### src/rtl/counter_pkg.sv
// Shared types for the bounded up/down counter: mode selector, default width
// and the per-cycle status bundle.
package counter_pkg;

  typedef enum logic {
    CNT_WRAP = 1'b0,
    CNT_SAT  = 1'b1
  } cnt_mode_e;

  localparam int DEF_WIDTH = 4;

  typedef struct packed {
    logic carry;
    logic borrow;
    logic load_err;
  } cnt_status_t;

endpackage

### src/rtl/counter_next.sv
// Combinational next-state for the bounded counter: picks load or step and
// flags bound crossings and rejected loads.
module counter_next
  import counter_pkg::*;
#(
  parameter int        WIDTH   = DEF_WIDTH,
  parameter int        MIN_VAL = 0,
  parameter int        MAX_VAL = 11,
  parameter cnt_mode_e MODE    = CNT_WRAP,
  parameter int        WCNT_W  = 8
) (
  input  logic [WIDTH-1:0] cur,
  input  logic             load,
  input  logic             up_down,
  input  logic [WIDTH-1:0] data_in,
  output logic [WIDTH-1:0] nxt,
  output cnt_status_t      status
);

  if (WCNT_W < 1) begin : g_bad_wcnt
    $error("counter_next: WCNT_W must be at least 1");
  end

  // One spare bit above WIDTH keeps MAX+1 exact, one more gives a sign for MIN-1.
  localparam logic signed [WIDTH+1:0] MIN_S = (WIDTH+2)'(MIN_VAL);
  localparam logic signed [WIDTH+1:0] MAX_S = (WIDTH+2)'(MAX_VAL);
  localparam logic signed [WIDTH+1:0] ONE_S = (WIDTH+2)'(1);
  localparam logic [WIDTH-1:0]        MIN_U = WIDTH'(MIN_VAL);
  localparam logic [WIDTH-1:0]        MAX_U = WIDTH'(MAX_VAL);

  logic signed [WIDTH+1:0] cur_s;
  logic signed [WIDTH+1:0] din_s;
  logic signed [WIDTH+1:0] inc_s;
  logic signed [WIDTH+1:0] dec_s;

  always_comb begin
    cur_s  = $signed({2'b00, cur});
    din_s  = $signed({2'b00, data_in});
    inc_s  = cur_s + ONE_S;
    dec_s  = cur_s - ONE_S;
    nxt    = cur;
    status = '0;
    if (load) begin
      if (din_s >= MIN_S && din_s <= MAX_S) begin
        nxt = data_in;
      end else begin
        status.load_err = 1'b1;
      end
    end else if (up_down) begin
      if (inc_s <= MAX_S) begin
        nxt = inc_s[WIDTH-1:0];
      end else begin
        status.carry = 1'b1;
        nxt          = (MODE == CNT_SAT) ? MAX_U : MIN_U;
      end
    end else begin
      if (dec_s >= MIN_S) begin
        nxt = dec_s[WIDTH-1:0];
      end else begin
        status.borrow = 1'b1;
        nxt           = (MODE == CNT_SAT) ? MIN_U : MAX_U;
      end
    end
  end

endmodule

### src/rtl/updown_counter_core.sv
// Loadable bounded up/down counter with wrap or saturate mode, registered
// status pulses and a saturating count of carry/borrow events.
module updown_counter_core
  import counter_pkg::*;
#(
  parameter int        WIDTH   = DEF_WIDTH,
  parameter int        MIN_VAL = 0,
  parameter int        MAX_VAL = 11,
  parameter cnt_mode_e MODE    = CNT_WRAP,
  parameter int        WCNT_W  = 8
) (
  input  logic              clk,
  input  logic              rstn,
  input  logic              load,
  input  logic              up_down,
  input  logic [WIDTH-1:0]  data_in,
  output logic [WIDTH-1:0]  data_out,
  output logic              carry,
  output logic              borrow,
  output logic              load_err,
  output logic [WCNT_W-1:0] wrap_cnt
);

  if (!(MIN_VAL >= 0 && MIN_VAL < MAX_VAL && MAX_VAL <= (2**WIDTH) - 1)) begin : g_bad_bounds
    $error("updown_counter_core: need 0 <= MIN_VAL < MAX_VAL <= 2**WIDTH-1");
  end

  localparam logic [WCNT_W-1:0] WCNT_MAX = '1;

  logic [WIDTH-1:0] nxt_val;
  cnt_status_t      nxt_status;

  counter_next #(
    .WIDTH   (WIDTH),
    .MIN_VAL (MIN_VAL),
    .MAX_VAL (MAX_VAL),
    .MODE    (MODE),
    .WCNT_W  (WCNT_W)
  ) u_next (
    .cur     (data_out),
    .load    (load),
    .up_down (up_down),
    .data_in (data_in),
    .nxt     (nxt_val),
    .status  (nxt_status)
  );

  // Single register stage: every output is a flop, one cycle after sampling.
  always_ff @(posedge clk or negedge rstn) begin
    if (!rstn) begin
      data_out <= WIDTH'(MIN_VAL);
      carry    <= 1'b0;
      borrow   <= 1'b0;
      load_err <= 1'b0;
      wrap_cnt <= '0;
    end else begin
      data_out <= nxt_val;
      carry    <= nxt_status.carry;
      borrow   <= nxt_status.borrow;
      load_err <= nxt_status.load_err;
      if ((nxt_status.carry || nxt_status.borrow) && wrap_cnt != WCNT_MAX) begin
        wrap_cnt <= wrap_cnt + 1'b1;
      end
    end
  end

endmodule
### config.mk
export PLATFORM = asap7
export DESIGN_NAME = updown_counter_core
export DESIGN_NICKNAME = d
export VERILOG_FILES = /design/src/rtl/counter_pkg.sv /design/src/rtl/counter_next.sv /design/src/rtl/updown_counter_core.sv
export SDC_FILE = /design/constraint.sdc
export NUM_CORES = 1
export LEC_CHECK = 0
export BUFFER_PORTS_ARGS = -buffer_cell BUFx2_ASAP7_75t_R
export CORE_MARGIN = 1
export CORE_UTILIZATION = 31
export CORNER = TC
export DETAILED_ROUTE_END_ITERATION = 12
export SLEW_MARGIN = 30
export SYNTH_ARGS = -nofsm -noshare
export SYNTH_HDL_FRONTEND = slang
export SYNTH_SLANG_ARGS = --single-unit
### constraint.sdc
# times in ps, capacitances in fF
create_clock -name clk -period 270 [get_ports clk]
set_input_delay 0 -clock clk [delete_from_list [all_inputs] [get_ports clk]]
set_output_delay 0 -clock clk [all_outputs]
set_load 1 [all_outputs]
# == Word-level counts from Yosys, hierarchy flattened ==
# Index checks and enable logic that the tools add are counted.
# word_totals
regBits,15
latchBits,0
ram_bits,0
rom_bits,0
inputBits,8
wordCells,27
memories,0
# op_classes
add_sub_neg,3
mul,0
div_mod_pow,0
order_cmp,3
n_eq_ne,2
n_shift,0
n_mux,12
bitwise,0
reduce_logical,2
# op_table
op,n
two-way mux 4 bit,5
"adder 8 x 1 -> 8 bit, second input constant",1
"inequality test 8 bit, second input constant",1
">= comparator 6 x 1 -> 1 bit, second input constant",1
"<= comparator 6 x 5 -> 1 bit, second input constant",1
two-way mux 1 bit,6
"adder 4 x 1 -> 5 bit, second input constant",1
"subtractor 4 x 1 -> 5 bit, second input constant",1
"<= comparator 4 bit, second input constant",1
two-way mux 2 bit,1
"inequality test 2 x 1 -> 1 bit, second input constant",1
logical AND 1 bit,1
logical OR 1 bit,1

# == Longest topological paths before layout ==
# Gate-level depths: netlist (run 1).
# depth
ltp_word,7
depth_mapped,5
mapped_depth_nobuf,5

# == Cells and area by module ==
# From an unflattened synthesis (run 1), not the netlist that was laid out.
# hier_totals
cells_unflattened,98
hier_area_um2,12.962
# by_module_without_submodules
mod,instances,cells_per_inst,area_per_inst_um2
updown_counter_core,1,54,8.763
counter_next,1,44,4.199

# == Least setup slack after synthesis (run 1) ==
# OpenSTA, ideal clock, no wires.
# synth_path
path_kind,register to register
startpoint,register data_out[0]
endpoint,register wrap_cnt[2]
setup_time_ps,27.7
arrival_ps,224.1
required_time_ps,242.3
setup_slack_ps,18.2
stages_incl_launch_ff,6
period_less_slack_ps,251.8
path_cell_list,DFFASRHQNx1 -> OA21x2 -> OR4x2 -> AND2x4 -> OR3x1 -> AOI22x1
# synth_between
elab_chain_cells,7
word_cells_on_any_way,11
cone_classes,add/sub: 2; order compare: 2; mux: 5; reduce/logical: 2
# synth_lines
element,line,source
start: declaration,updown_counter_core.sv:17,"output logic [WIDTH-1:0] data_out,"
start signal: assignment,updown_counter_core.sv:51,data_out <= WIDTH'(MIN_VAL);
start signal: assignment,updown_counter_core.sv:57,data_out <= nxt_val;
adder 4 x 1 -> 5 bit / subtractor 4 x 1 -> 5 bit (equally long branches),"counter_next.sv:39, counter_next.sv:40",
<= comparator 6 x 5 -> 1 bit / >= comparator 6 x 1 -> 1 bit (equally long branches),"counter_next.sv:50, counter_next.sv:57",
two-way mux 1 bit (on tied branches),"counter_next.sv:50, counter_next.sv:57",
two-way mux 1 bit,counter_next.sv:49,end else if (up_down) begin
two-way mux 2 bit (*),counter_next.sv:43,if (load) begin
logical OR 1 bit (*),updown_counter_core.sv:61,if ((nxt_status.carry || nxt_status.borrow) && wrap_cnt != WCNT_MAX) begin
logical AND 1 bit (*),updown_counter_core.sv:61,
end signal: assignment,updown_counter_core.sv:62,wrap_cnt <= wrap_cnt + 1'b1;
end: declaration,updown_counter_core.sv:21,output logic [WCNT_W-1:0] wrap_cnt
# Mark *: on every way between the ends. The rest lies on a longest branch, timed or not.
# A chain may end at the register's enable or synchronous reset.

# == Worst setup path in the final report (run 1) ==
# layout_path
startpoint,register data_out[1]
endpoint,register wrap_cnt[0]
# The elaborated chain is that of the path after synthesis.

==> results of run 1 <==
[per-stage QoR]
step	hold WS, ps	setup WS (ps)	area [sq um]
after CTS	0.262	10.2	18.0
after floorplan	-21.2	18.2	13.6
after global routing	0.0715	2.72	18.0
after global placement	9.50	16.8	17.0
final	1.65	10.1	18.0
after detailed placement	10.3	12.6	17.0
[path summary, 6_finish.rpt]
kind | to | cells past startpoint | start
max in group asynchronous | data_out[2]$_DFFE_PN0P_ | 4 | rstn
min | data_out[2]$_DFFE_PN0P_ | 3 | up_down
min reg2reg | wrap_cnt[7]$_DFFE_PN0P_ | 2 | wrap_cnt[7]$_DFFE_PN0P_
max reg2reg | wrap_cnt[0]$_DFFE_PN0P_ | 5 | data_out[1]$_DFFE_PN0P_
max | wrap_cnt[0]$_DFFE_PN0P_ | 5 | data_out[1]$_DFFE_PN0P_
min in group asynchronous | wrap_cnt[0]$_DFFE_PN0P_ | 4 | rstn
[worst max-delay path: stages (launching register included)]
cell	delay [ps]
DFFASRHQNx1	79
OA21x2	36
OR4x2	54
NAND2x1	23
AND2x2	30
XNOR2x2	24
[cell usage after synthesis]
cell,count,area share (%)
NAND2x1,5,3.4
OA21x2,6,4.7
AOI22x1,1,1.1
AO33x2,1,1.1
AO21x1,7,4.7
XOR2x2,1,1.2
AO32x1,1,0.90
OR4x2,1,0.90
OR3x1,7,4.7
BUFx2,2,1.1
AO221x1,1,1.1
OA211x2,2,1.8
OR4x1,2,1.6
DFFASRHQNx1,15,44
AND2x4,1,1.1
INVx1,23,7.7
AO211x2,1,1.8
OR2x2,1,0.67
NOR2x1,5,3.4
AND3x1,5,3.4
TIEHIx1,1,0.34
AND2x2,4,2.7
NAND3x1,1,1.2
XNOR2x2,3,3.7
OAI21x1,2,1.8
[metal layers]
metal,GRT usage (%),vias up
M7,0,-
M6,0,0
M5,1.69,0
M4,2.50,12
M3,9.40,58
M2,9.40,550
M1,-,415
[flip-flops by register name (all words and copies together) (netlist names)]
name	flops
data_out	4
borrow	1
load_err	1
wrap_cnt	8
carry	1
[final cells by class]
type                            count  area (sq um)  share of cell area [%]
Sequential cell                    15          5.69                    31.7
Tap cell                           46          1.34                    7.47
Clock buffer                        4         0.292                    1.62
Multi-Input combinational cell     58          6.11                    34.0
Inverter                           23          1.01                    5.60
Timing Repair Buffer               38          2.87                    16.0
Tie cell                           15         0.656                    3.65
[logic make-up after synthesis]
| family | count (synthesis) |
|---|---|
| xor gates and xnor gates | 4 |
| other | 1 |
| and+or+nand+nor | 32 |
| DFF | 15 |
| buffers and inverters | 25 |
| AOI/OAI and AO/OA | 22 |
[power groups by stage]
stage,logic [mW],clock network [mW],registers (mW)
final,0.130,0.0354,0.0968
after global routing,0.137,0.0380,0.0983
after global placement,0.129,0,0.0986
after detailed placement,0.129,0,0.0989
after CTS,0.131,0.0362,0.0970
after floorplan,0.0802,0,0.103
==> summary.txt, run 1 <==
STA
  – Setup_tns: 0 ps
  – Final setup violation count: 0
  – F_max: 3850 MHz
  – Minimum clock period: 260 ps
  – Max Slew Vio Count: 0
  – Fin crit share: 96.3%
  – Max-slew headroom: 78.7%
  – Final Hold Viols: 0
  – Skew final: 3.18 ps
  – RSZ-0062 raised after global routing: no
  – Slew @ Worst Pin: roughly 70 ps

Final layout
  – Most frequent cells in the layout: BUFx2, INVx1, DFFASRHQNx1, TIEHIx1
  – Fin cells: 199
  – Fin nets: roughly 160
  – Ant diodes: 0
  – Commonest non-fill, non-tap cell in the layout: BUFx2
  – Finished Core Util: a little under half
  – Layout area overhead: 38.3%
  – Share of cells above drive strength 1: 41.2%
  – FILL cells: about 220

Pwr
  – Clock network fraction of total power: 13.5%
  – VDD IR-drop max: between 2 and 3 mV
  – NetSw: 0.0937 mW
  – Pleak: 12.3 nW
  – Pwr dens: 14600 mW/mm^2
  – Seq pwr share: 36.9%
  – Switching Fraction: 35.7%
  – Pint: 0.169 mW
  – Total power: 0.262 mW
  – Logic pwr share: 49.6%

Die
  – Ports: 23
  – Die Width: 8.47 um
  – Die span in y: 8.47 um
  – Core area: 39.9 sq um
  – Starting Density: 32.6%
  – Row cnt: 23
  – Die area: 71.8 sq um

Placement
  – Buffers on Ports: 22
  – Final HPWL DP: around 200 um
  – RD Place Congestion: 0.498
  – Dpl cells: 186

Detailed routing
  – Routed wire length: 247 um
  – DR DRC count: 0
  – Drt wl/cell: 1.24 um
  – Top Layer Used: M5
  – M2 WL: just under 90 um
  – Via/cell ratio: roughly 5.2
  – Number of routed nets with antenna violations: 0
  – Pre-Repair DR Iteration Count: 2
  – DR vias: around 1000
  – First DRT Iteration DRCs: 8
  – M4 Wirelength: approximately 31 um
  – DR WL M3: between 100 and 150 um

Clock network
  – Worst-Skew Late Latency: ~42 ps
  – Hold-fix buffers, CTS: 9
  – Post-cts sizing count: 0
  – Setup repair bufs after CTS: 0
  – Worst-path clk slew: between 20 and 30 ps
  – Clock Sinks: 15
  – CTS tree: done
  – H-tree depth: 1
  – Root Buffer: BUFx2
  – CTS max path bufs: 2
  – Total CTS buffers: 3

Setup path
  – CP required: 299 ps
  – Crit path kind: reg2reg
  – Reg2Reg Setup Slack: about 10 ps
  – CP max FO: 5
  – Setup crit end kind: flip-flop
  – Critical path arrival: 289 ps
  – Setup crit start kind: flip-flop

Logic synthesis
  – Post-Syn Area per Cell: between 0.1 and 0.15 sq um
  – Mapped Cells: 99
  – Post-Syn Area: about 13 sq um
  – Seq/Total Area, Yosys: 43.8%
  – Adder-cell share of the synthesized area: 0%
  – Synth unique cells: 25
  – Largest family of logic cells by synthesized area: simple AND/OR/NAND/NOR gates
  – Compound-cell area share of the yosys netlist: 19.1%
  – Post-synthesis register bit count: 15
  – XOR/XNOR share of the synthesized area: 4.94%
  – Synthesis Warnings: 1
  – Simple-Gate Fraction of Synth Area: 23.0%

Run
  – Maxcap violations: 0

Worst hold path
  – Hold crit path type: in2reg

Status
  – Outcome: finished clean

GRT
  – First-pass GRT wire length: between 400 and 500 um
  – Gr usage total: 4.68%
  – Vias in the first global route: 1011
  – Largest net degree at the start of global routing: 16
  – Overflow after GRT: 0
Note: power is estimated with default switching activity, not from simulation.
==> inputs of run 2 (changes only) <==
--- a/config.mk
+++ b/config.mk
@@ -9,7 +9,10 @@
 export CORE_MARGIN = 1
 export CORE_UTILIZATION = 31
 export CORNER = TC
+export CTS_BUF_LIST = BUFx16f_ASAP7_75t_R
 export DETAILED_ROUTE_END_ITERATION = 12
+export RECOVER_POWER = 100
+export SETUP_SLACK_MARGIN = 15.0
 export SLEW_MARGIN = 30
 export SYNTH_ARGS = -nofsm -noshare
 export SYNTH_HDL_FRONTEND = slang
==> run 2 against run 1 <==
Against the previous run: first-iteration DRC count increased to 3.6 times the previous value; sequential power about the same; flip-flop and latch count unchanged; core utilization increased by 1.0 points; die area unchanged; maximum frequency increased by 2.2%; global-route usage increased by 0.12 points; clock power increased to 2.9 times the previous value; critical path depth unchanged; register-to-register slack improved by 6 ps; design area increased by 2.3%; clock-buffer cell count decreased by 1.
==> summary.txt, run 2 (same netlist as run 1, synthesis figures left out) <==
Final layout
  – Ant diodes: 0 (unchanged)
  – Largest regs: wrap_cnt: 8 flops, data_out: 4 flops
  – Fin nets: 160 (-1.2%)
  – Max reg flops: 8 (unchanged)
  – Commonest non-fill, non-tap cell in the layout: BUFx2
  – Most frequent cells in the layout: BUFx2, INVx1, DFFASRHQNx1, TIEHIx1
  – Biggest register: wrap_cnt
  – Post-route cell area: 18.4 sq um (+2.3%)
  – Layout area overhead: 41.4%
  – Share of cells above drive strength 1: 39.7% (-1.4 points)

Die
  – Die Width: 8.47 um (unchanged)
  – Row cnt: 23 (unchanged)
  – Core area: 39.9 sq um (unchanged)
  – Starting Density: 32.6% (unchanged)
  – Die span in y: 8.47 um (unchanged)
  – Ports: 23 (unchanged)
  – Die area: 71.8 sq um (unchanged)

STA
  – Final setup violation count: 0 (unchanged)
  – Fin crit share: 94.2% (-2.1 points)
  – Slew @ Worst Pin: 66.7 ps (-1.38 ps)
  – Setup_tns: 0 ps (unchanged)
  – RSZ-0062 raised after global routing: yes
  – Minimum clock period: 254 ps (-5.62 ps)
  – Max-slew headroom: 79.2% (+0.43 points)
  – Final Hold Viols: 0 (unchanged)
  – Skew final: 1.47 ps (-1.70 ps)
  – F_max: 3930 MHz (+2.2%)
  – Max Slew Vio Count: 0 (unchanged)
  – WHS: 1.81 ps (+0.154 ps)

Pwr
  – Total power: 0.329 mW (+25%)
  – Pwr dens: 17900 mW/mm^2 (+23%)
  – Pleak: 13.0 nW (+5.7%)
  – VDD IR-drop max: 4.57 mV (+62%)

Clock network
  – Total CTS buffers: 3 (unchanged)
  – Worst-path clk slew: 9 ps (-18 ps)
  – H-tree depth: 1 (unchanged)
  – CTS max path bufs: 2 (unchanged)
  – Root Buffer: BUFx16f
  – Worst-Skew Late Latency: 36 ps (-7 ps)
  – Clock Sinks: 15 (unchanged)
  – CTS tree: done

GRT
  – M2 Resource Use GR: 9.71% (+0.32 points)
  – Global-route M3 utilization: 9.22% (-0.19 points)
  – Busiest grt layer: M2
  – Largest net degree at the start of global routing: 16 (unchanged)
  – M4 GRT Util: 2.86% (+0.36 points)
  – Vias in the first global route: 997 (-1.4%)
  – Overflow after GRT: 0 (unchanged)
  – Gr usage total: 4.80% (+0.12 points)
  – First-pass GRT wire length: 424 um (+0.71%)

Detailed routing
  – DR DRC count: 0 (unchanged)
  – Pre-Repair DR Iteration Count: 3 (+1)
  – DR vias: 1034 (-0.097%)
  – Number of routed nets with antenna violations: 0 (unchanged)
  – Drt wl/cell: 1.29 um (+3.9%)
  – First DRT Iteration DRCs: 29 (+21)
  – Via/cell ratio: 5.25 (+0.92%)
  – Routed wire length: 254 um (+2.8%)

Setup path
  – CP max stage cell: DFFASRHQNx1
  – Reg2Reg Depth: 5 (unchanged)
  – Critical path arrival: 284 ps (-5 ps)
  – Crit path kind: reg2reg
  – CP required: 300 ps (about the same)
  – Setup crit start kind: flip-flop
  – CP cell instances: OA21x2 -> OR4x2 -> NAND2x1 -> AND2x2 -> XNOR2x2
  – CP max FO: 5 (unchanged)
  – Critical Path Max Stage Delay: 73 ps (-6 ps)
  – Setup crit end kind: flip-flop

Status
  – Outcome: finished clean

Placement
  – RD Place Congestion: 0.498 (unchanged)
  – Final HPWL DP: 200 um (unchanged)
  – Buffers on Ports: 22 (unchanged)
  – Dpl cell area: 17.0 sq um (unchanged)

Run
  – Maxcap violations: 0 (unchanged)

Worst hold path
  – Hold crit path type: in2async
==> run 2: critical path: cells and delay by family (launching register included) <==
kind	cells	cell delay (ps)
AOI/OAI and AO/OA	1	33
DFF	1	73
and+or+nand+nor	3	105
xor gates and xnor gates	1	35
==> run 2: where the power goes <==
| part | leakage, nW | switching (mW) | internal [mW] | total [mW] |
|---|---|---|---|---|
| Sequential | 2.65 | 0.0142 | 0.0828 | 0.0970 |
| Combinational | 8.79 | 0.0592 | 0.0685 | 0.128 |
| Clock | 1.56 | 0.0270 | 0.0774 | 0.104 |
==> run 2: layout make-up <==
class,instances,area (sq um)
tie,15,0.656
tap,46,1.34
multi-input combinational,58,6.05
timing repair buffer,36,2.62
clock inverter,1,0.0437
fill,209,21.5
sequential,15,5.69
clock buffer,3,0.962
inverter,23,1.01
==> run 2: final timing paths <==
check / slack (ps) / endpoint / from
worst min register to register: 76 / wrap_cnt[2]$_DFFE_PN0P_ / wrap_cnt[2]$_DFFE_PN0P_
worst max register to register: 16 / wrap_cnt[0]$_DFFE_PN0P_ / data_out[1]$_DFFE_PN0P_
min in group clk: 8 / data_out[0]$_DFFE_PN0P_ / data_in[0]
max in group asynchronous: 251 / data_out[0]$_DFFE_PN0P_ / rstn
worst max-delay path: 16 / wrap_cnt[0]$_DFFE_PN0P_ / data_out[1]$_DFFE_PN0P_
worst min-delay path: 2 / wrap_cnt[0]$_DFFE_PN0P_ / rstn
==> run 2: layer usage <==
layer	vias to the layer above	wire length, um
M5	0	9
M2	555	91
M1	411	-
M3	56	125
M6	0	0
M4	12	27
M7	-	0
==> run 2: stage by stage <==
stage,setup WS [ps],cells,util (%)
2_1_floorplan,18.2,113,-
3_3_place_gp,16.8,186,42.6
3_5_place_dp,12.6,186,42.6
4_1_cts,12.0,195,46.1
5_1_grt,8.69,197,46.0
6_report,15.7,197,46.0
==> run 2: repair_timing <==
action / CTS / global route
cloned: 0 / 0
hold buffers: 4 / 0
setup buffers: 1 / 2
hold endpoints to repair: 16 / 0
pin swaps: 0 / 6
endpoints found under the setup margin: 2 / 4
gates resized for setup: 0 / 1
==> inputs of run 3 (changes only) <==
--- a/config.mk
+++ b/config.mk
@@ -5,7 +5,7 @@
 export SDC_FILE = /design/constraint.sdc
 export NUM_CORES = 1
 export LEC_CHECK = 0
-export BUFFER_PORTS_ARGS = -buffer_cell BUFx2_ASAP7_75t_R
+export BUFFER_PORTS_ARGS = -buffer_cell BUFx4_ASAP7_75t_R
 export CORE_MARGIN = 1
 export CORE_UTILIZATION = 31
 export CORNER = TC
==> run 3 against run 2 <==
Against the previous run: non-clock buffer count decreased by 1; cell count fell by 0.51%; clock power about the same; global-route usage shrank 0.27 points; worst setup slack better by 3.2 ps; sequential power hardly changed; clock-buffer cell count unchanged; largest cell class unchanged; hold slack got worse by 0.69 ps; routed wire length decreased by 6.3%.
==> summary.txt, run 3 (same netlist as run 1, synthesis figures left out) <==
Final layout
  – Commonest non-fill, non-tap cell in the layout: INVx1
  – Most frequent cells in the layout: INVx1, BUFx4, DFFASRHQNx1, TIEHIx1, BUFx2
  – Ant diodes: 0 (unchanged)
  – Max reg flops: 8 (unchanged)
  – Biggest register: wrap_cnt
  – Fin cells: 196 (-0.51%)
  – Largest regs: wrap_cnt: 8 flops, data_out: 4 flops
  – FILL cells: 208 (-0.48%)
  – Fin nets: 159 (-0.63%)
  – Share of cells above drive strength 1: 39.3% (-0.40 points)
  – Layout area overhead: 45.8%

Setup path
  – Critical Path Max Stage Delay: 62 ps (-11 ps)
  – Crit path kind: reg2reg
  – CP max stage cell: DFFASRHQNx1
  – Setup crit end kind: flip-flop
  – Delay-heaviest family, CP: compound AO/OA/AOI/OAI gates
  – CP max FO: 3 (-2)
  – Reg2Reg Setup Slack: 19 ps (+3 ps)
  – R2R Path End: data_out[1]$_DFFE_PN0P_
  – Most Frequent Cell on Critical Path: OA211x2
  – Reg2Reg Depth: 6 (+1)
  – CP required: 300 ps (about the same)
  – Crit path from: data_out[1]$_DFFE_PN0P_
  – R2R Path Start: data_out[1]$_DFFE_PN0P_
  – Crit path buffers/inverters: 1 (+1)
  – CP cell instances: BUFx2 -> XOR2x2 -> OA211x2 -> OR3x1 -> OA211x2 -> AO21x1
  – Setup crit start kind: flip-flop
  – Critical path arrival: 281 ps (-3 ps)

Die
  – Die span in y: 8.47 um (unchanged)
  – Row cnt: 23 (unchanged)
  – Core area: 39.9 sq um (unchanged)
  – Die Width: 8.47 um (unchanged)
  – Starting Density: 32.6% (unchanged)
  – Ports: 23 (unchanged)
  – Die area: 71.8 sq um (unchanged)

Placement
  – Buffers on Ports: 22 (unchanged)
  – RD Place Congestion: 0.493 (-1.0%)
  – Dpl cells: 186 (unchanged)
  – Final HPWL DP: 192 um (-3.7%)

STA
  – RSZ-0062 raised after global routing: yes
  – Max Slew Vio Count: 0 (unchanged)
  – Setup_tns: 0 ps (unchanged)
  – Minimum clock period: 251 ps (-3.22 ps)
  – Slew @ Worst Pin: 65.8 ps (-0.892 ps)
  – WHS: 1.12 ps (-0.686 ps)
  – Skew final: 1.44 ps (-0.0295 ps)
  – F_max: 3980 MHz (+1.3%)
  – Max-slew headroom: 79.4% (+0.28 points)
  – Final Hold Viols: 0 (unchanged)
  – Fin crit share: 93.0% (-1.2 points)
  – Final setup violation count: 0 (unchanged)

Detailed routing
  – DR vias: 994 (-3.9%)
  – Routed wire length: 238 um (-6.3%)
  – Pre-Repair DR Iteration Count: 4 (+1)
  – DR DRC count: 0 (unchanged)
  – Number of routed nets with antenna violations: 0 (unchanged)
  – Drt wl/cell: 1.21 um (-5.8%)
  – First DRT Iteration DRCs: 12 (-59%)
  – Via/cell ratio: 5.07 (-3.4%)

Pwr
  – Pwr dens: 18000 mW/mm^2 (+0.54%)
  – Pleak: 14.3 nW (+9.6%)
  – VDD IR-drop max: 4.57 mV (about the same)
  – Total power: 0.341 mW (+3.6%)

Clock network
  – Root Buffer: BUFx16f
  – Total CTS buffers: 3 (unchanged)
  – H-tree depth: 1 (unchanged)
  – Worst-Skew Late Latency: 35 ps (about the same)
  – Worst-path clk slew: 9 ps (about the same)
  – CTS tree: done
  – Clock Sinks: 15 (unchanged)
  – CTS max path bufs: 2 (unchanged)

GRT
  – First-pass GRT wire length: 410 um (-3.3%)
  – Overflow after GRT: 0 (unchanged)
  – Gr usage total: 4.52% (-0.27 points)
  – Largest net degree at the start of global routing: 16 (unchanged)
  – Vias in the first global route: 965 (-3.2%)

Status
  – Outcome: finished clean

Worst hold path
  – Hold Path Cell Cnt: 2
  – Hold EP: load_err$_DFF_PN0_
  – Hold crit path type: in2reg
  – Hold Startpoint: data_in[3]

Run
  – Maxcap violations: 0 (unchanged)
[run 3: cell count changes in the layout (fill, tap and decap cells not counted)]
cell | previous run | this run
BUFx2 | 36 | 13
BUFx4 | 0 | 22
[run 3: worst max path at each step]
| stage | cells past startpoint | to | slack [ps] |
|---|---|---|---|
| after CTS | 5 | wrap_cnt[0]$_DFFE_PN0P_ | 19 |
| after floorplan | 5 | wrap_cnt[2]$_DFFE_PN0P_ | 18 |
| after global routing | 5 | wrap_cnt[2]$_DFFE_PN0P_ | 14 |
| final | 6 | data_out[1]$_DFFE_PN0P_ | 19 |
| after detailed placement | 5 | wrap_cnt[0]$_DFFE_PN0P_ | 12 |
| after global placement | 5 | wrap_cnt[1]$_DFFE_PN0P_ | 17 |
[run 3: what timing repair did]
item,4_1_cts,5_1_grt
cloned,0,0
hold buffers,3,0
setup buffers,3,0
pin swaps,0,0
setup endpoints to repair,2,2
resized for setup,0,0
endpoints found under the hold margin,16,0
[run 3: where the power goes]
| part | switching (mW) | total, mW | internal [mW] |
|---|---|---|---|
| combinational | 0.0589 | 0.139 | 0.0804 |
| clock | 0.0277 | 0.105 | 0.0774 |
| sequential | 0.0139 | 0.0967 | 0.0828 |
| total | 0.100 | 0.341 | 0.241 |
[run 3: area by class of cell]
type,count,area [sq um],share of cell area [%]
multi-input cells,58,6.05,31.9
flip-flops and latches,15,5.69,30.0
repair buffers,35,3.19,16.9
well taps,46,1.34,7.08
inverters,23,1.01,5.31
clock buffers,3,0.962,5.08
tie cells,15,0.656,3.46
clock inverters,1,0.0437,0.231
[run 3: stage by stage]
step / util [%] / setup WS [ps] / area (sq um)
after global placement: 44.2 / 16.8 / 17.7
after detailed placement: 44.2 / 12.2 / 17.7
final: 47.5 / 19.0 / 18.9
after global routing: 47.5 / 13.5 / 18.9
after floorplan: - / 18.2 / 13.6
after CTS: 48.0 / 19.0 / 19.1
[run 3: layer usage]
| metal | GRT usage, % | up-vias | part of all wire [%] | routed length (um) |
|---|---|---|---|---|
| M7 | 0 | - | 0 | 0 |
| M6 | 0 | 0 | 0 | 0 |
| M5 | 1.63 | 0 | 2.1 | 5 |
| M4 | 2.32 | 9 | 9.7 | 23 |
| M3 | 8.80 | 45 | 49 | 116 |
| M2 | 9.48 | 531 | 39 | 92 |
| M1 | - | 409 | - | - |
